### src/rtl/alu_mul_seq_pkg.sv
// ----------------------------------------------------------------------------
// alu_mul_seq_pkg
// Shared constants and types for the sequential shift-add multiplier that
// borrows the datapath's 32-bit ALU.
//   DATA_LEN      : datapath / ALU width
//   ALU_OPCODE_W  : width of the ALU opcode bus
//   ALU_ADD       : opcode that makes the shared ALU return a + b
//   mul_state_t   : controller states (IDLE=0, RUN=1, DONE=2)
// ----------------------------------------------------------------------------
package alu_mul_seq_pkg;

  localparam int DATA_LEN     = 32;
  localparam int ALU_OPCODE_W = 4;

  typedef logic [ALU_OPCODE_W-1:0] alu_opcode_t;

  localparam alu_opcode_t ALU_ADD = 4'd0;

  typedef enum logic [1:0] {
    MUL_IDLE = 2'd0,
    MUL_RUN  = 2'd1,
    MUL_DONE = 2'd2
  } mul_state_t;

endpackage

### src/rtl/alu_mul_seq_if.sv
// ----------------------------------------------------------------------------
// alu_mul_seq_if
// Bundles the multiplier request/result handshake with the shared-ALU request
// bus.
//   start, op_a, op_b      : request from the datapath
//   busy, done             : controller status (done is a one-cycle pulse)
//   prod_hi, prod_lo       : 2*WIDTH-bit product, held until the next start
//   alu_a, alu_b, alu_op   : request into the shared ALU
//   alu_result             : combinational ALU result for the same cycle
// Modports:
//   master : datapath side (issues start, owns the ALU and returns alu_result)
//   slave  : the multiplier controller
// ----------------------------------------------------------------------------
interface alu_mul_seq_if
  import alu_mul_seq_pkg::*;
#(
  parameter int WIDTH = DATA_LEN
) ();

  logic              start;
  logic [WIDTH-1:0]  op_a;
  logic [WIDTH-1:0]  op_b;
  logic              busy;
  logic              done;
  logic [WIDTH-1:0]  prod_hi;
  logic [WIDTH-1:0]  prod_lo;
  logic [WIDTH-1:0]  alu_a;
  logic [WIDTH-1:0]  alu_b;
  alu_opcode_t       alu_op;
  logic [WIDTH-1:0]  alu_result;

  modport master (
    output start, op_a, op_b, alu_result,
    input  busy, done, prod_hi, prod_lo, alu_a, alu_b, alu_op
  );

  modport slave (
    input  start, op_a, op_b, alu_result,
    output busy, done, prod_hi, prod_lo, alu_a, alu_b, alu_op
  );

endinterface

### src/rtl/alu_mul_seq.sv
// ----------------------------------------------------------------------------
// alu_mul_seq
// Multi-cycle unsigned shift-add multiplier controller. Each RUN cycle issues
// one ALU_ADD (acc + (mplr[0] ? mcand : 0)) on the shared ALU, then shifts
// {carry, sum, mplr} right by one. After WIDTH iterations {acc, mplr} holds
// the full 2*WIDTH-bit product.
// Ports:
//   clk  : rising-edge clock
//   rst  : synchronous, active-high reset
//   bus  : alu_mul_seq_if.slave (start/op_a/op_b in, busy/done/prod out,
//          alu_a/alu_b/alu_op out, alu_result in)
// Optional build macro:
//   MUL_ZERO_BYPASS_EN : a start with op_a==0 or op_b==0 skips RUN and goes
//                        straight to DONE with a zero product.
// ----------------------------------------------------------------------------
module alu_mul_seq
  import alu_mul_seq_pkg::*;
#(
  parameter int WIDTH = DATA_LEN,
  parameter int CNT_W = $clog2(WIDTH) + 1
) (
  input  logic         clk,
  input  logic         rst,
  alu_mul_seq_if.slave bus
);

  mul_state_t         state_q, state_d;
  logic [WIDTH-1:0]   mcand_q;
  logic [WIDTH-1:0]   acc_q;
  logic [WIDTH-1:0]   mplr_q;
  logic [WIDTH-1:0]   prod_hi_q;
  logic [WIDTH-1:0]   prod_lo_q;
  logic [CNT_W-1:0]   cnt_q;

  logic               accept;
  logic               zero_op;
  logic               last_iter;
  logic               carry;
  logic [2*WIDTH-1:0] shifted;

  // A start is only heard when no iteration is in flight.
  assign accept    = bus.start && ((state_q == MUL_IDLE) || (state_q == MUL_DONE));
  assign last_iter = (cnt_q == CNT_W'(WIDTH - 1));

`ifdef MUL_ZERO_BYPASS_EN
  assign zero_op = (bus.op_a == '0) || (bus.op_b == '0);
`else
  assign zero_op = 1'b0;
`endif

  // The ALU add wraps modulo 2^WIDTH; a wrapped sum is smaller than acc,
  // which recovers the carry-out that shifts into the top of acc.
  assign carry   = (bus.alu_result < acc_q);
  assign shifted = {carry, bus.alu_result, mplr_q[WIDTH-1:1]};

  assign bus.busy    = (state_q == MUL_RUN);
  assign bus.done    = (state_q == MUL_DONE);
  assign bus.prod_hi = prod_hi_q;
  assign bus.prod_lo = prod_lo_q;

  always_comb begin
    state_d    = state_q;
    bus.alu_a  = '0;
    bus.alu_b  = '0;
    bus.alu_op = ALU_ADD;
    case (state_q)
      MUL_IDLE: begin
        if (accept) state_d = zero_op ? MUL_DONE : MUL_RUN;
      end
      MUL_RUN: begin
        bus.alu_a = acc_q;
        bus.alu_b = mplr_q[0] ? mcand_q : '0;
        if (last_iter) state_d = MUL_DONE;
      end
      MUL_DONE: begin
        if (accept) state_d = zero_op ? MUL_DONE : MUL_RUN;
        else        state_d = MUL_IDLE;
      end
      default: state_d = MUL_IDLE;
    endcase
  end

  // Control and externally visible state: cleared by reset.
  always_ff @(posedge clk) begin
    if (rst) begin
      state_q   <= MUL_IDLE;
      mcand_q   <= '0;
      cnt_q     <= '0;
      prod_hi_q <= '0;
      prod_lo_q <= '0;
    end else begin
      state_q <= state_d;
      if (accept) begin
        mcand_q <= bus.op_a;
        cnt_q   <= '0;
        if (zero_op) begin
          prod_hi_q <= '0;
          prod_lo_q <= '0;
        end
      end else if (state_q == MUL_RUN) begin
        cnt_q <= cnt_q + 1'b1;
        if (last_iter) begin
          prod_hi_q <= shifted[2*WIDTH-1:WIDTH];
          prod_lo_q <= shifted[WIDTH-1:0];
        end
      end
    end
  end

  // Working accumulator / multiplier shift register: always reloaded on an
  // accepted start, so it carries no reset.
  always_ff @(posedge clk) begin
    if (accept) begin
      acc_q  <= '0;
      mplr_q <= bus.op_b;
    end else if (state_q == MUL_RUN) begin
      acc_q  <= shifted[2*WIDTH-1:WIDTH];
      mplr_q <= shifted[WIDTH-1:0];
    end
  end

endmodule

### src/flat_wrapper.sv
// flat-port wrapper written by rule: the top's interface ports become plain ports
module alu_mul_seq_flat import alu_mul_seq_pkg::*;
#(
  parameter int WIDTH = DATA_LEN,
  parameter int CNT_W = $clog2(WIDTH) + 1
)
  (clk, rst, bus_start, bus_op_a, bus_op_b, bus_alu_result, bus_busy, bus_done, bus_prod_hi, bus_prod_lo, bus_alu_a, bus_alu_b, bus_alu_op);
  alu_mul_seq_if #(.WIDTH(WIDTH)) bus_i ();
  input  logic clk;
  input  logic rst;
  input wire logic [$bits(bus_i.start)-1:0] bus_start;
  input wire logic [$bits(bus_i.op_a)-1:0] bus_op_a;
  input wire logic [$bits(bus_i.op_b)-1:0] bus_op_b;
  input wire logic [$bits(bus_i.alu_result)-1:0] bus_alu_result;
  output wire logic [$bits(bus_i.busy)-1:0] bus_busy;
  output wire logic [$bits(bus_i.done)-1:0] bus_done;
  output wire logic [$bits(bus_i.prod_hi)-1:0] bus_prod_hi;
  output wire logic [$bits(bus_i.prod_lo)-1:0] bus_prod_lo;
  output wire logic [$bits(bus_i.alu_a)-1:0] bus_alu_a;
  output wire logic [$bits(bus_i.alu_b)-1:0] bus_alu_b;
  output wire logic [$bits(bus_i.alu_op)-1:0] bus_alu_op;
  assign bus_i.start = bus_start;
  assign bus_i.op_a = bus_op_a;
  assign bus_i.op_b = bus_op_b;
  assign bus_i.alu_result = bus_alu_result;
  assign bus_busy = bus_i.busy;
  assign bus_done = bus_i.done;
  assign bus_prod_hi = bus_i.prod_hi;
  assign bus_prod_lo = bus_i.prod_lo;
  assign bus_alu_a = bus_i.alu_a;
  assign bus_alu_b = bus_i.alu_b;
  assign bus_alu_op = bus_i.alu_op;
  alu_mul_seq #(.WIDTH(WIDTH), .CNT_W(CNT_W)) u_core (.clk(clk), .rst(rst), .bus(bus_i));
endmodule
### config.mk
export PLATFORM = asap7
export DESIGN_NAME = alu_mul_seq_flat
export DESIGN_NICKNAME = d
export VERILOG_FILES = /design/src/rtl/alu_mul_seq_pkg.sv /design/src/rtl/alu_mul_seq_if.sv /design/src/rtl/alu_mul_seq.sv /design/src/flat_wrapper.sv
export SDC_FILE = /design/constraint.sdc
export NUM_CORES = 1
export LEC_CHECK = 0
export ABC_AREA = 1
export BUFFER_PORTS_ARGS = -buffer_cell BUFx2_ASAP7_75t_R
export CAP_MARGIN = 25
export CORE_MARGIN = 1
export CORE_UTILIZATION = 37
export CORNER = TC
export DETAILED_ROUTE_END_ITERATION = 6
export GPL_TIMING_DRIVEN = 0
export SLEW_MARGIN = 10
export SYNTH_ARGS = -nofsm -noshare
export SYNTH_HDL_FRONTEND = slang
export SYNTH_SLANG_ARGS = --single-unit
### constraint.sdc
# times in ps, capacitances in fF
create_clock -name clk -period 290 [get_ports clk]
set_input_delay 14.5 -clock clk [delete_from_list [all_inputs] [get_ports clk]]
set_output_delay 14.5 -clock clk [all_outputs]
set_load 3 [all_outputs]
# Word-level counts from Yosys, hierarchy flattened
# Index checks and enable logic that the tools add are counted.
# classes
reduce_logical,7
n_eq_ne,5
n_bitwise,1
mux,15
add_sub_neg,1
n_lt_le_gt_ge,1
# op_table
cell,count
two-way mux 32 bit,11
less-than comparator 32 bit,1
adder 6 x 1 -> 6 bit (second input constant),1
equality test 6 x 5 -> 1 bit (second input constant),1
case mux 2 bit (3 select lines),1
two-way mux 2 bit,2
!= test 2 x 1 -> 1 bit (second input constant),2
AND reduction 3 bit,1
equality test 2 x 1 -> 1 bit (second input constant),1
equality test 2 bit (second input constant),1
logical NOT 2 bit,1
AND reduction 2 bit,1
nonzero test 2 bit,1
OR reduction 2 bit,1
logical AND 1 bit,1
logical OR 1 bit,1
two-way mux 1 bit,1
NOT 1 bit,1
# word_totals
regBits,168
word_cells,37
in_bits,99
output_inout_bits,134

# Logic depth before layout (Yosys ltp)
# Gate-level depths: netlist of the first run.
# logic_depth
depth_word,5
depth_mapped,8
mapped_depth_nobuf,8

# Worst setup path before layout of the first run
# OpenSTA, ideal clock, no wires.
# synth_timing
path_kind,register -> register
startpoint,reg u_core.state_q[0]
endpoint,reg u_core.prod_lo_q[14] (netlist: u_core.bus.prod_lo[14])
slack_ps,48.4
path_stages_with_launch,7
path_buffers,2
arrival_time_ps,221.4
period_less_slack_ps,241.6
path_cell_list,DFFHQNx1 -> INVx2 -> AND4x1 -> AND3x4 -> BUFx4f -> BUFx3 -> OA211x2
# synth_between
elab_chain_cells,5
# synth_lines
item,line_no,source
start: declaration,alu_mul_seq.sv:27,"mul_state_t state_q, state_d;"
start signal: assignment,alu_mul_seq.sv:92,state_q <= state_d;
equality test 2 bit / logical NOT 2 bit (equally long branches),alu_mul_seq.sv:42,assign accept = bus.start && ((state_q == MUL_IDLE) || (state_q == MUL_DONE));
logical OR 1 bit,alu_mul_seq.sv:42,
logical AND 1 bit,alu_mul_seq.sv:42,
NOT 1 bit (no source line),n/a,
AND reduction 3 bit (no source line) (*),n/a,
end signal: assignment,alu_mul_seq.sv:104,prod_lo_q <= shifted[WIDTH-1:0];
end: declaration,alu_mul_seq.sv:32,logic [WIDTH-1:0] prod_lo_q;
# Every way passes the cells marked *; elsewhere a longest branch is shown, timed or not.
# A chain may end at the register's enable or synchronous reset.

# Final worst setup path of the first run
# layout_timing
startpoint,reg u_core.state_q[0]
endpoint,out bus_alu_b[3]
# layout_between
elab_chain_cells,2
# layout_lines
item,line_no,source
equality test 2 x 1 -> 1 bit,alu_mul_seq.sv:66,case (state_q)
two-way mux 32 bit,alu_mul_seq.sv:66,
end: declaration,flat_wrapper.sv:20,output wire logic [$bits(bus_i.alu_b)-1:0] bus_alu_b;
# Every way passes these cells.

==> results.sh, run 1 <==
export IMPL_grt_overflow=0
export IMPL_crit_path_max_incr_delay_ps=57
export IMPL_postSynthCellCount=948
export IMPL_reg2reg_to="u_core.acc_q[23]"
export IMPL_timing_final_ws_setup_ps=-9.57
export IMPL_grt_max_degree=17
export IMPL_async_reset_ff_share_pct=0
export IMPL_netlist_cell_type_count=27
export IMPL_power_mw=1.88
export IMPL_cts_tree="done"
export IMPL_violations="negative setup slack"
export IMPL_yosys_top_cells_area="DFFHQNx1 41%, NAND2x1 10%, OA211x2 6.3%"
export IMPL_startpoint_type="flop"
export IMPL_die_w_um=19.9
export IMPL_first_pass_iters=4
export IMPL_cts_sinks=168
export IMPL_p_leak_nw=171
export IMPL_drt_vias_per_instance=6.19
export IMPL_ios=233
export IMPL_grt_pass1_vias=9765
export IMPL_skew_ps=5.73
export IMPL_min_period_ps=300
export IMPL_drtIter0Drc=179
export IMPL_timing_final_crit_share_pct=103
export IMPL_fin_nets=1657
export IMPL_critPathCaptureType="primary output"
export IMPL_max_vdd_ir_drop_uv=3650
export IMPL_drv_cap=0
export IMPL_holdPathStages=5
export IMPL_crit_family="buffers and inverters"
export IMPL_cp_data_arrival_time_ps=285
export IMPL_worst_path_max_fanout=6
export IMPL_ant_nets=0
export IMPL_worst_pin_slew_ps=76.3
export IMPL_crit_chain="INVx2, NAND2x2, INVx3, BUFx12f, BUFx6f, AND3x1, BUFx3"
export IMPL_critPathRequiredTime_ps=276
export IMPL_start_util_pct=37.4
export IMPL_setup_viol=34
export IMPL_grt_pass1_wl_mm=4.67
export IMPL_worstHoldEndpoint="u_core.mplr_q[31]"
export IMPL_status="complete, but fails checks"
export IMPL_grt_setup_unrepaired="yes"
export IMPL_cts_max_level=4
export IMPL_syn_area_um2=119
export IMPL_crit_buf_inv=5
export IMPL_synth_top_area_cell="DFFHQNx1"
export IMPL_cp_slowest_cell="DFFHQNx1"
export IMPL_dieArea_um2=397
export IMPL_timing_fmax_mhz=3340
export IMPL_ys_flop_type="DFFHQNx1"
export IMPL_fillCellCount=1721
export IMPL_gp_congestion=0.549
export IMPL_cts_path_max_buffers=2
export IMPL_relSlewSlack_pct=76.2
export IMPL_drive_gt1_share_pct=54.6
export IMPL_layoutNonFillerInstCount=1701
export IMPL_synth_top_area_share_pct=41.2
export IMPL_p_per_area_nw_per_um2=10700
export IMPL_drcViolationCount=0
export IMPL_ys_warn_count=1
export IMPL_netlist_top_cells_count="168 x DFFHQNx1, 167 x INVx1, 139 x NAND2x1"
export IMPL_area_growth_pct=47.0
export IMPL_clk_pin_slew_worst_paths_ps=17
export IMPL_routedWlPerCell_um=1.83
export IMPL_grt_total_usage_pct=9.25
export IMPL_min_path_type="in2reg"
export IMPL_ys_ff_latch=168
export IMPL_num_antenna_cells=0
export IMPL_syn_area_per_cell_um2=0.126
export IMPL_worstSetupPathType="reg2out"
export IMPL_core_area_um2=319
export IMPL_r2r_start="u_core.state_q[0]"
export IMPL_insertion_delay_ps=87
export IMPL_dr_total_vias=10531
export IMPL_dp_cells=1311
export IMPL_hold_violations=0
export IMPL_drv_slew=0
export IMPL_synth_most_common_cell="DFFHQNx1"
export IMPL_cts_buffers=17
export IMPL_dp_hpwl_mm=2.14
export IMPL_hp_start="bus_alu_result[0]"
export IMPL_drt_wl_total_mm=3.11
export IMPL_reg2reg_depth=8
export IMPL_portBuffers=228
export IMPL_ys_seq_area_share_pct=41.2
export IMPL_root_buffer="BUFx4"
export IMPL_reg2reg_setup_slack_ps=11
export IMPL_die_h_um=19.9
export IMPL_rows=66
## cells by family after synthesis
logic type                Yosys count  share of synthesized area, %
and+or+nand+nor                   258                          19.1
DFF                               168                          41.2
other                               1                        0.0367
xor gates and xnor gates           24                          3.23
buffers and inverters             235                          11.4
AOI/OAI and AO/OA                 262                          25.1
## layer usage
metal	vias to the layer above	GRT usage [%]	wire [um]
M3	576	18.2	1450
M7	-	0	0
M2	5535	20.9	1200
M6	0	0	0
M1	4298	-	-
M4	122	3.71	336
M5	0	2.31	115
## repair_timing
item                                    CTS  global route
gates resized for setup                  61            65
hold buffers                            272            75
setup buffers                             4             6
pin swaps                                 0             1
cloned                                    1             2
endpoints found under the hold margin   136            62
endpoints found under the setup margin   65            67
## final cells by class
cell class	instances	area [um2]	share of cell area (%)
Multi-Input combinational cell	544	57.1	32.6
Sequential cell	168	49.0	28.0
Timing Repair Buffer	588	44.8	25.6
Buffer	67	7.60	4.34
Inverter	168	7.39	4.22
Clock buffer	21	4.33	2.47
Tap cell	132	3.85	2.20
Clock inverter	9	0.758	0.433
Tie cell	4	0.175	0.100
## through the flow
| stage | hold WS (ps) | area [um2] | utilization, % | setup TNS, ps | setup WS (ps) |
|---|---|---|---|---|---|
| 2_1_floorplan | 11.0 | 119 | - | 0 | 48.4 |
| 3_3_place_gp | 33.6 | 140 | 43.8 | 0 | 5.27 |
| 3_5_place_dp | 34.3 | 140 | 43.8 | 0 | 5.05 |
| 4_1_cts | -40.7 | 167 | 52.3 | -653 | -14.2 |
| 5_1_grt | 0.312 | 175 | 55.0 | -947 | -23.2 |
| 6_report | 3.10 | 175 | 55.0 | -239 | -9.57 |
## cell usage in the layout (no fill, tap or decap)
cell type  synthesis  final
AND2x2             3      3
AND3x1            36     36
AND3x4             1      1
AND4x1             1      1
AO21x1            32     32
AO32x1            31     31
AOI211x1           2      2
AOI21x1           26     26
AOI221x1           2      2
AOI22x1           30     30
BUFx10             0     18
BUFx12f            6     14
BUFx2             54    558
BUFx24             0      1
BUFx3              6     69
BUFx4              0      1
BUFx4f             1      2
BUFx6f             0     13
DFFHQNx1         168    167
DFFHQNx2           0      1
INVx1            167    166
INVx2              1      1
INVx3              0      7
INVx5              0      2
INVx6              0      1
NAND2x1          139    138
NAND2x2            0      1
NAND3x1            1      1
NOR2x1            75     65
NOR2x2             0     10
OA211x2           64     64
OA21x2            64     64
OAI21x1           11     11
OR2x2              1      1
OR3x1              1      1
TIELOx1            1      4
XNOR2x2           24     24
## power breakdown
group / internal [mW] / switching [mW] / total [mW] / leakage, nW
sequential: 0.762 / 0.0600 / 0.822 / 37.7
clock: 0.325 / 0.273 / 0.598 / 7.37
combinational: 0.250 / 0.209 / 0.459 / 126
total: 1.34 / 0.542 / 1.88 / 171
## worst min-delay path, stage by stage
cell and delay (ps):
BUFx2 15, BUFx2 20, INVx1 15, AOI221x1 19, BUFx2 18
## how the worst max path moves through the flow
stage	startpoint	to	slack (ps)	cells after the start
floorplan	u_core.state_q[0]	u_core.bus.prod_lo[14]	48	6
global placement	u_core.state_q[1]	bus_alu_b[23]	5	6
detailed placement	u_core.state_q[1]	bus_alu_b[30]	5	6
CTS	u_core.state_q[0]	bus_alu_b[18]	-14	7
global route	u_core.state_q[0]	bus_alu_b[12]	-23	7
finish	u_core.state_q[0]	bus_alu_b[3]	-10	7
## state kept, by name, summed over array words and instances (netlist names)
register            flops
u_core.bus.prod_hi     32
u_core.bus.prod_lo     32
u_core.mcand_q         32
u_core.acc_q           32
u_core.cnt_q            6
u_core.state_q          2
u_core.mplr_q          32
Note: power is estimated with default switching activity, not from simulation.
==> inputs of run 2 (changes only) <==
Settings changed: CTS_BUF_LIST from default to BUFx16f_ASAP7_75t_R.
==> run 2 against run 1 <==
Effect of this change:
- the run now ends clean
- clock power grew 24%
- sequential power is essentially flat
- register-to-register slack is essentially flat
- worst setup slack gained 19 ps
- first-iteration DRC count shrank 30%
- die area is the same
- total power grew 3.1%
- sequential share of layout area grew 2.5 points
- highest routed layer unchanged
==> results.sh, run 2 (same netlist as run 1, synthesis figures left out) <==
export IMPL_grt_overflow=0
export IMPL_worst_path_max_fanout=10
export IMPL_layout_common_cells="456 x BUFx2, 167 x DFFHQNx1, 166 x INVx1"
export IMPL_core_area_um2=319
export IMPL_p_int_mw=1.39
export IMPL_root_buffer="BUFx16f"
export IMPL_ios=233
export IMPL_status="finished clean"
export IMPL_grt_total_usage_pct=8.95
export IMPL_timing_final_ws_setup_ps=9.85
export IMPL_fin_nets=1484
export IMPL_p_comb_share_pct=19.1
export IMPL_setup_viol=0
export IMPL_cts_sinks=168
export IMPL_die_h_um=19.9
export IMPL_skew_ps=7.23
export IMPL_routedWlPerCell_um=1.90
export IMPL_max_vdd_ir_drop_uv=6650
export IMPL_netSwitchingPower_mw=0.547
export IMPL_grt_max_degree=17
export IMPL_relSlewSlack_pct=76.6
export IMPL_worst_pin_slew_ps=74.9
export IMPL_hold_violations=0
export IMPL_clkPwrFrac_pct=38.4
export IMPL_critPathRequiredTime_ps=335
export IMPL_layoutNonFillerInstCount=1528
export IMPL_drcViolationCount=0
export IMPL_area_growth_pct=34.9
export IMPL_insertion_delay_ps=62
export IMPL_grt_pass1_vias=9276
export IMPL_power_mw=1.94
export IMPL_cp_data_arrival_time_ps=325
export IMPL_ant_nets=0
export IMPL_start_util_pct=37.4
export IMPL_timing_final_crit_share_pct=96.6
export IMPL_drtIter0Drc=125
export IMPL_p_per_area_nw_per_um2=12100
export IMPL_num_antenna_cells=0
export IMPL_final_common_cell="BUFx2"
export IMPL_gp_congestion=0.549
export IMPL_cts_tree="done"
export IMPL_rows=66
export IMPL_min_period_ps=280
export IMPL_reg2reg_setup_slack_ps=10
export IMPL_grt_pass1_wl_mm=4.50
export IMPL_drv_slew=0
export IMPL_drv_cap=0
export IMPL_dp_hpwl_mm=2.14
export IMPL_portBuffers=228
export IMPL_drt_wl_total_mm=2.91
export IMPL_die_w_um=19.9
export IMPL_dr_total_vias=9627
export IMPL_p_seq_share_pct=42.6
export IMPL_drive_gt1_share_pct=48.2
export IMPL_dieArea_um2=397
export IMPL_post_place_ws_ps=5.05
export IMPL_swShare_pct=28.2
export IMPL_dp_cells=1311
export IMPL_startpoint_type="flop"
export IMPL_drt_vias_per_instance=6.30
export IMPL_worstSetupPathType="reg2reg"
export IMPL_timing_fmax_mhz=3570
export IMPL_p_leak_nw=151
export IMPL_cts_path_max_buffers=2
export IMPL_cts_max_level=4
export IMPL_critPathCaptureType="flop"
export IMPL_clk_pin_slew_worst_paths_ps=13
export IMPL_fillCellCount=1727
export IMPL_min_path_type="in2reg"
export IMPL_first_pass_iters=5
export IMPL_cts_buffers=17
## run 2: changes by cell type in the layout (fill, tap and decap cells not counted), sizes merged
cell,before,now
INV,177,180
BUF,676,500
## run 2: per-stage QoR
stage | hold WS, ps | TNS [ps] | cell area, um2 | utilization [%]
after floorplan | 11.0 | 0 | 119 | -
after global placement | 33.6 | 0 | 140 | 43.8
after detailed placement | 34.3 | 0 | 140 | 43.8
after CTS | 0.488 | -26.9 | 160 | 50.3
after global routing | 2.40 | -2.38 | 161 | 50.4
final | 4.67 | 0 | 161 | 50.4
## run 2: final cells by class
type | count | area, um2 | area share (%)
plain buffers | 67 | 6.59 | 4.10
well taps | 132 | 3.85 | 2.40
inverters | 168 | 7.38 | 4.59
clock buffers | 18 | 5.77 | 3.60
tie cells | 4 | 0.175 | 0.109
clock inverters | 12 | 0.933 | 0.581
multi-input cells | 544 | 56.5 | 35.2
flip-flops and latches | 168 | 49.0 | 30.5
repair buffers | 415 | 30.3 | 18.9
## run 2: critical path, cell delays in order, from the launching register on
cell and delay (ps):
DFFHQNx1 56, INVx2 17, BUFx3 25, AND4x1 37
AND3x4 33, BUFx4f 29, BUFx3 32, OA211x2 31
## run 2: metal layers
metal / vias up / routed length (um) / part of all wire [%] / GRT usage (%)
M2: 5027 / 1160 / 40 / 20.4
M3: 531 / 1320 / 45 / 17.3
M1: 3952 / - / - / -
M4: 117 / 316 / 11 / 3.66
M7: - / 0 / 0 / 0
M5: 0 / 108 / 3.7 / 2.33
M6: 0 / 0 / 0 / 0
## run 2: path summary, 6_finish.rpt
path | from | end | cells past startpoint
max | u_core.state_q[0] | u_core.bus.prod_lo[16] | 7
min | bus_alu_result[24] | u_core.acc_q[23] | 3
max reg2reg | u_core.state_q[0] | u_core.bus.prod_lo[16] | 7
min reg2reg | u_core.mplr_q[0] | u_core.mplr_q[0] | 1
## run 2: power groups by stage
| stage | Sequential (mW) | Combinational [mW] | Clock (mW) |
|---|---|---|---|
| 2_1_floorplan | 0.837 | 0.251 | 0 |
| 3_3_place_gp | 0.843 | 0.321 | 0 |
| 3_5_place_dp | 0.843 | 0.323 | 0 |
| 4_1_cts | 0.826 | 0.370 | 0.752 |
| 5_1_grt | 0.828 | 0.389 | 0.771 |
| 6_report | 0.825 | 0.369 | 0.743 |
## run 2: timing repair
item	in CTS	in global routing
hold buffers	182	0
endpoints found under the hold margin	101	0
setup buffers	3	2
resized for setup	17	5
setup endpoints to repair	63	53
cloned	0	0
==> inputs of run 3 (changes only) <==
Settings changed: ABC_AREA 1 to default, SETUP_SLACK_MARGIN from default to 20.0.
==> run 3 against run 2 <==
Effect of this change:
- worst setup slack gained 1.9 ps
- flip-flop and latch count unchanged
- area after synthesis is 5.8% lower
- die area down 5.2%
- non-clock buffer count grew 22
- via count increased by 3.4%
- utilization increased by 3.7 points
- synthesized cell count fell by 8.0%
==> results.sh, run 3 <==
export IMPL_use_m2_pct=22.4
export IMPL_place_area_um2=133
export IMPL_die_h_um=19.4
export IMPL_grt_max_degree=19
export IMPL_insertion_delay_ps=63
export IMPL_synth_most_common_cell="DFFHQNx1"
export IMPL_p_per_area_nw_per_um2=12200
export IMPL_cp_data_arrival_time_ps=264
export IMPL_drv_slew=0
export IMPL_ys_ff_latch=168
export IMPL_crit_path_max_incr_delay_ps=49
export IMPL_syn_area_per_cell_um2=0.129
export IMPL_start_util_pct=37.4
export IMPL_num_antenna_cells=0
export IMPL_cts_sinks=168
export IMPL_grt_use_m3_pct=18.8
export IMPL_m4_usage_pct=3.05
export IMPL_skew_ps=7.43
export IMPL_worst_pin_slew_ps=80.0
export IMPL_yosys_top_cells_area="DFFHQNx1 44%, OA211x2 15%, AO21x1 9.8%"
export IMPL_relSlewSlack_pct=75.0
export IMPL_ys_flop_type="DFFHQNx1"
export IMPL_synth_top_area_share_pct=43.7
export IMPL_min_period_ps=278
export IMPL_die_w_um=19.4
export IMPL_timing_final_crit_share_pct=95.9
export IMPL_async_reset_ff_share_pct=0
export IMPL_final_util_pct=54.1
export IMPL_grt_setup_unrepaired="yes"
export IMPL_area_growth_pct=44.6
export IMPL_max_vdd_ir_drop_uv=6480
export IMPL_grt_overflow=0
export IMPL_netlist_top_cells_count="168 x DFFHQNx1, 140 x OA211x2, 139 x INVx1"
export IMPL_ys_warn_count=1
export IMPL_root_buffer="BUFx16f"
export IMPL_crit_chain="BUFx3, INVx2, OR3x1, BUFx6f, BUFx12f, NOR2x1, BUFx3"
export IMPL_layout_common_cells="370 x BUFx2, 168 x DFFHQNx1, 140 x OA211x2"
export IMPL_cts_max_level=4
export IMPL_p_leak_nw=167
export IMPL_ant_nets=0
export IMPL_drt_vias_per_instance=6.82
export IMPL_timing_fmax_mhz=3590
export IMPL_clk_pin_slew_worst_paths_ps=15
export IMPL_final_common_cell="BUFx2"
export IMPL_first_pass_iters=4
export IMPL_drcViolationCount=0
export IMPL_critPathRequiredTime_ps=276
export IMPL_core_area_um2=300
export IMPL_dr_total_vias=9951
export IMPL_drt_wl_total_mm=3.13
export IMPL_grt_pass1_wl_mm=4.70
export IMPL_fin_nets=1418
export IMPL_cts_tree="done"
export IMPL_critPathCaptureType="primary output"
export IMPL_setup_viol=0
export IMPL_ys_seq_area_share_pct=43.7
export IMPL_syn_area_um2=112
export IMPL_fillCellCount=1561
export IMPL_drv_cap=0
export IMPL_path_common_cell="BUFx3"
export IMPL_portBuffers=228
export IMPL_cts_buffers=17
export IMPL_hold_violations=0
export IMPL_startpoint_type="flop"
export IMPL_grt_busiest_layer="M2"
export IMPL_rows=64
export IMPL_grt_pass1_vias=9124
export IMPL_worst_path_max_fanout=10
export IMPL_crit_family="buffers and inverters"
export IMPL_cts_path_max_buffers=2
export IMPL_worstSetupPathType="reg2out"
export IMPL_gp_congestion=0.556
export IMPL_drtIter0Drc=228
export IMPL_drive_gt1_share_pct=54.8
export IMPL_postSynthCellCount=872
export IMPL_min_path_type="in2reg"
export IMPL_grt_total_usage_pct=9.68
export IMPL_dp_hpwl_mm=2.22
export IMPL_ios=233
export IMPL_finalInstanceArea_um2=162
export IMPL_status="finished clean"
export IMPL_synth_top_area_cell="DFFHQNx1"
export IMPL_crit_buf_inv=5
export IMPL_routedWlPerCell_um=2.15
export IMPL_netlist_cell_type_count=31
export IMPL_cp_slowest_cell="DFFHQNx1"
export IMPL_dieArea_um2=377
-- run 3: cell families after synthesis --
| family | count (synthesis) | synth area share, % |
|---|---|---|
| AND/OR/NAND/NOR | 132 | 10.8 |
| other | 1 | 0.0390 |
| buffers and inverters | 218 | 10.6 |
| adder cells (fa/ha/maj) | 4 | 0.468 |
| flip-flops | 168 | 43.7 |
| AO/OA/AOI/OAI | 325 | 31.0 |
| XOR/XNOR | 24 | 3.49 |
-- run 3: where the power goes --
group          internal [mW]  switching, mW  leakage (nW)  total (mW)
logic                  0.221          0.168           118       0.390
registers              0.761         0.0312          37.6       0.792
clock network          0.442          0.359          11.1       0.801
total                   1.42          0.559           167        1.98
-- run 3: area by class of cell --
type                       instances  area, um2  area share [%]
inverter                         139       6.12            3.78
buffer                            79       9.03            5.57
tap                              128       3.73            2.30
clock inverter                    15       3.46            2.13
timing repair buffer             425       33.2            20.5
clock buffer                      17       5.45            3.36
tie                                4      0.175           0.108
multi-input combinational        485       52.0            32.0
sequential                       168       49.0            30.2
-- run 3: routing by layer --
metal	part of all wire, %	wire length (um)
M7	0	0
M6	0	0
M5	3.6	114
M4	9.4	293
M3	47	1470
M2	40	1250
-- run 3: worst paths after layout --
kind | start | endpoint | slack (ps) | cells after the start
worst min-delay path | bus_op_a[19] | u_core.mcand_q[19] | 1 | 3
worst max register to register | u_core.acc_q[21] | u_core.bus.prod_hi[31] | 23 | 6
worst min register to register | u_core.mplr_q[0] | u_core.mplr_q[0] | 54 | 1
worst max-delay path | u_core.state_q[1] | bus_alu_b[28] | 12 | 7
-- run 3: worst min-delay path, delay by kind of cell --
family	cells	cell delay, ps
AO/OA/AOI/OAI	1	30
buffers and inverters	2	32
-- run 3: repair_timing --
action / CTS / global route
setup endpoints to repair: 187 / 137
cloned: 0 / 5
pin swaps: 1 / 7
hold buffers: 151 / 13
setup buffers: 15 / 13
gates resized for setup: 107 / 82
endpoints found under the hold margin: 128 / 13
-- run 3: per-stage QoR --
stage	setup slack [ps]	TNS, ps	power (mW)	hold slack [ps]	instances
global placement	-9.66	-451	1.12	39.5	1231
floorplan	23.6	0	1.05	21.6	875
global route	2.68	0	2.03	-0.708	1460
finish	11.8	0	1.98	1.23	1460
CTS	8.27	0	1.97	0.0977	1429
detailed placement	-10.8	-498	1.12	39.6	1231
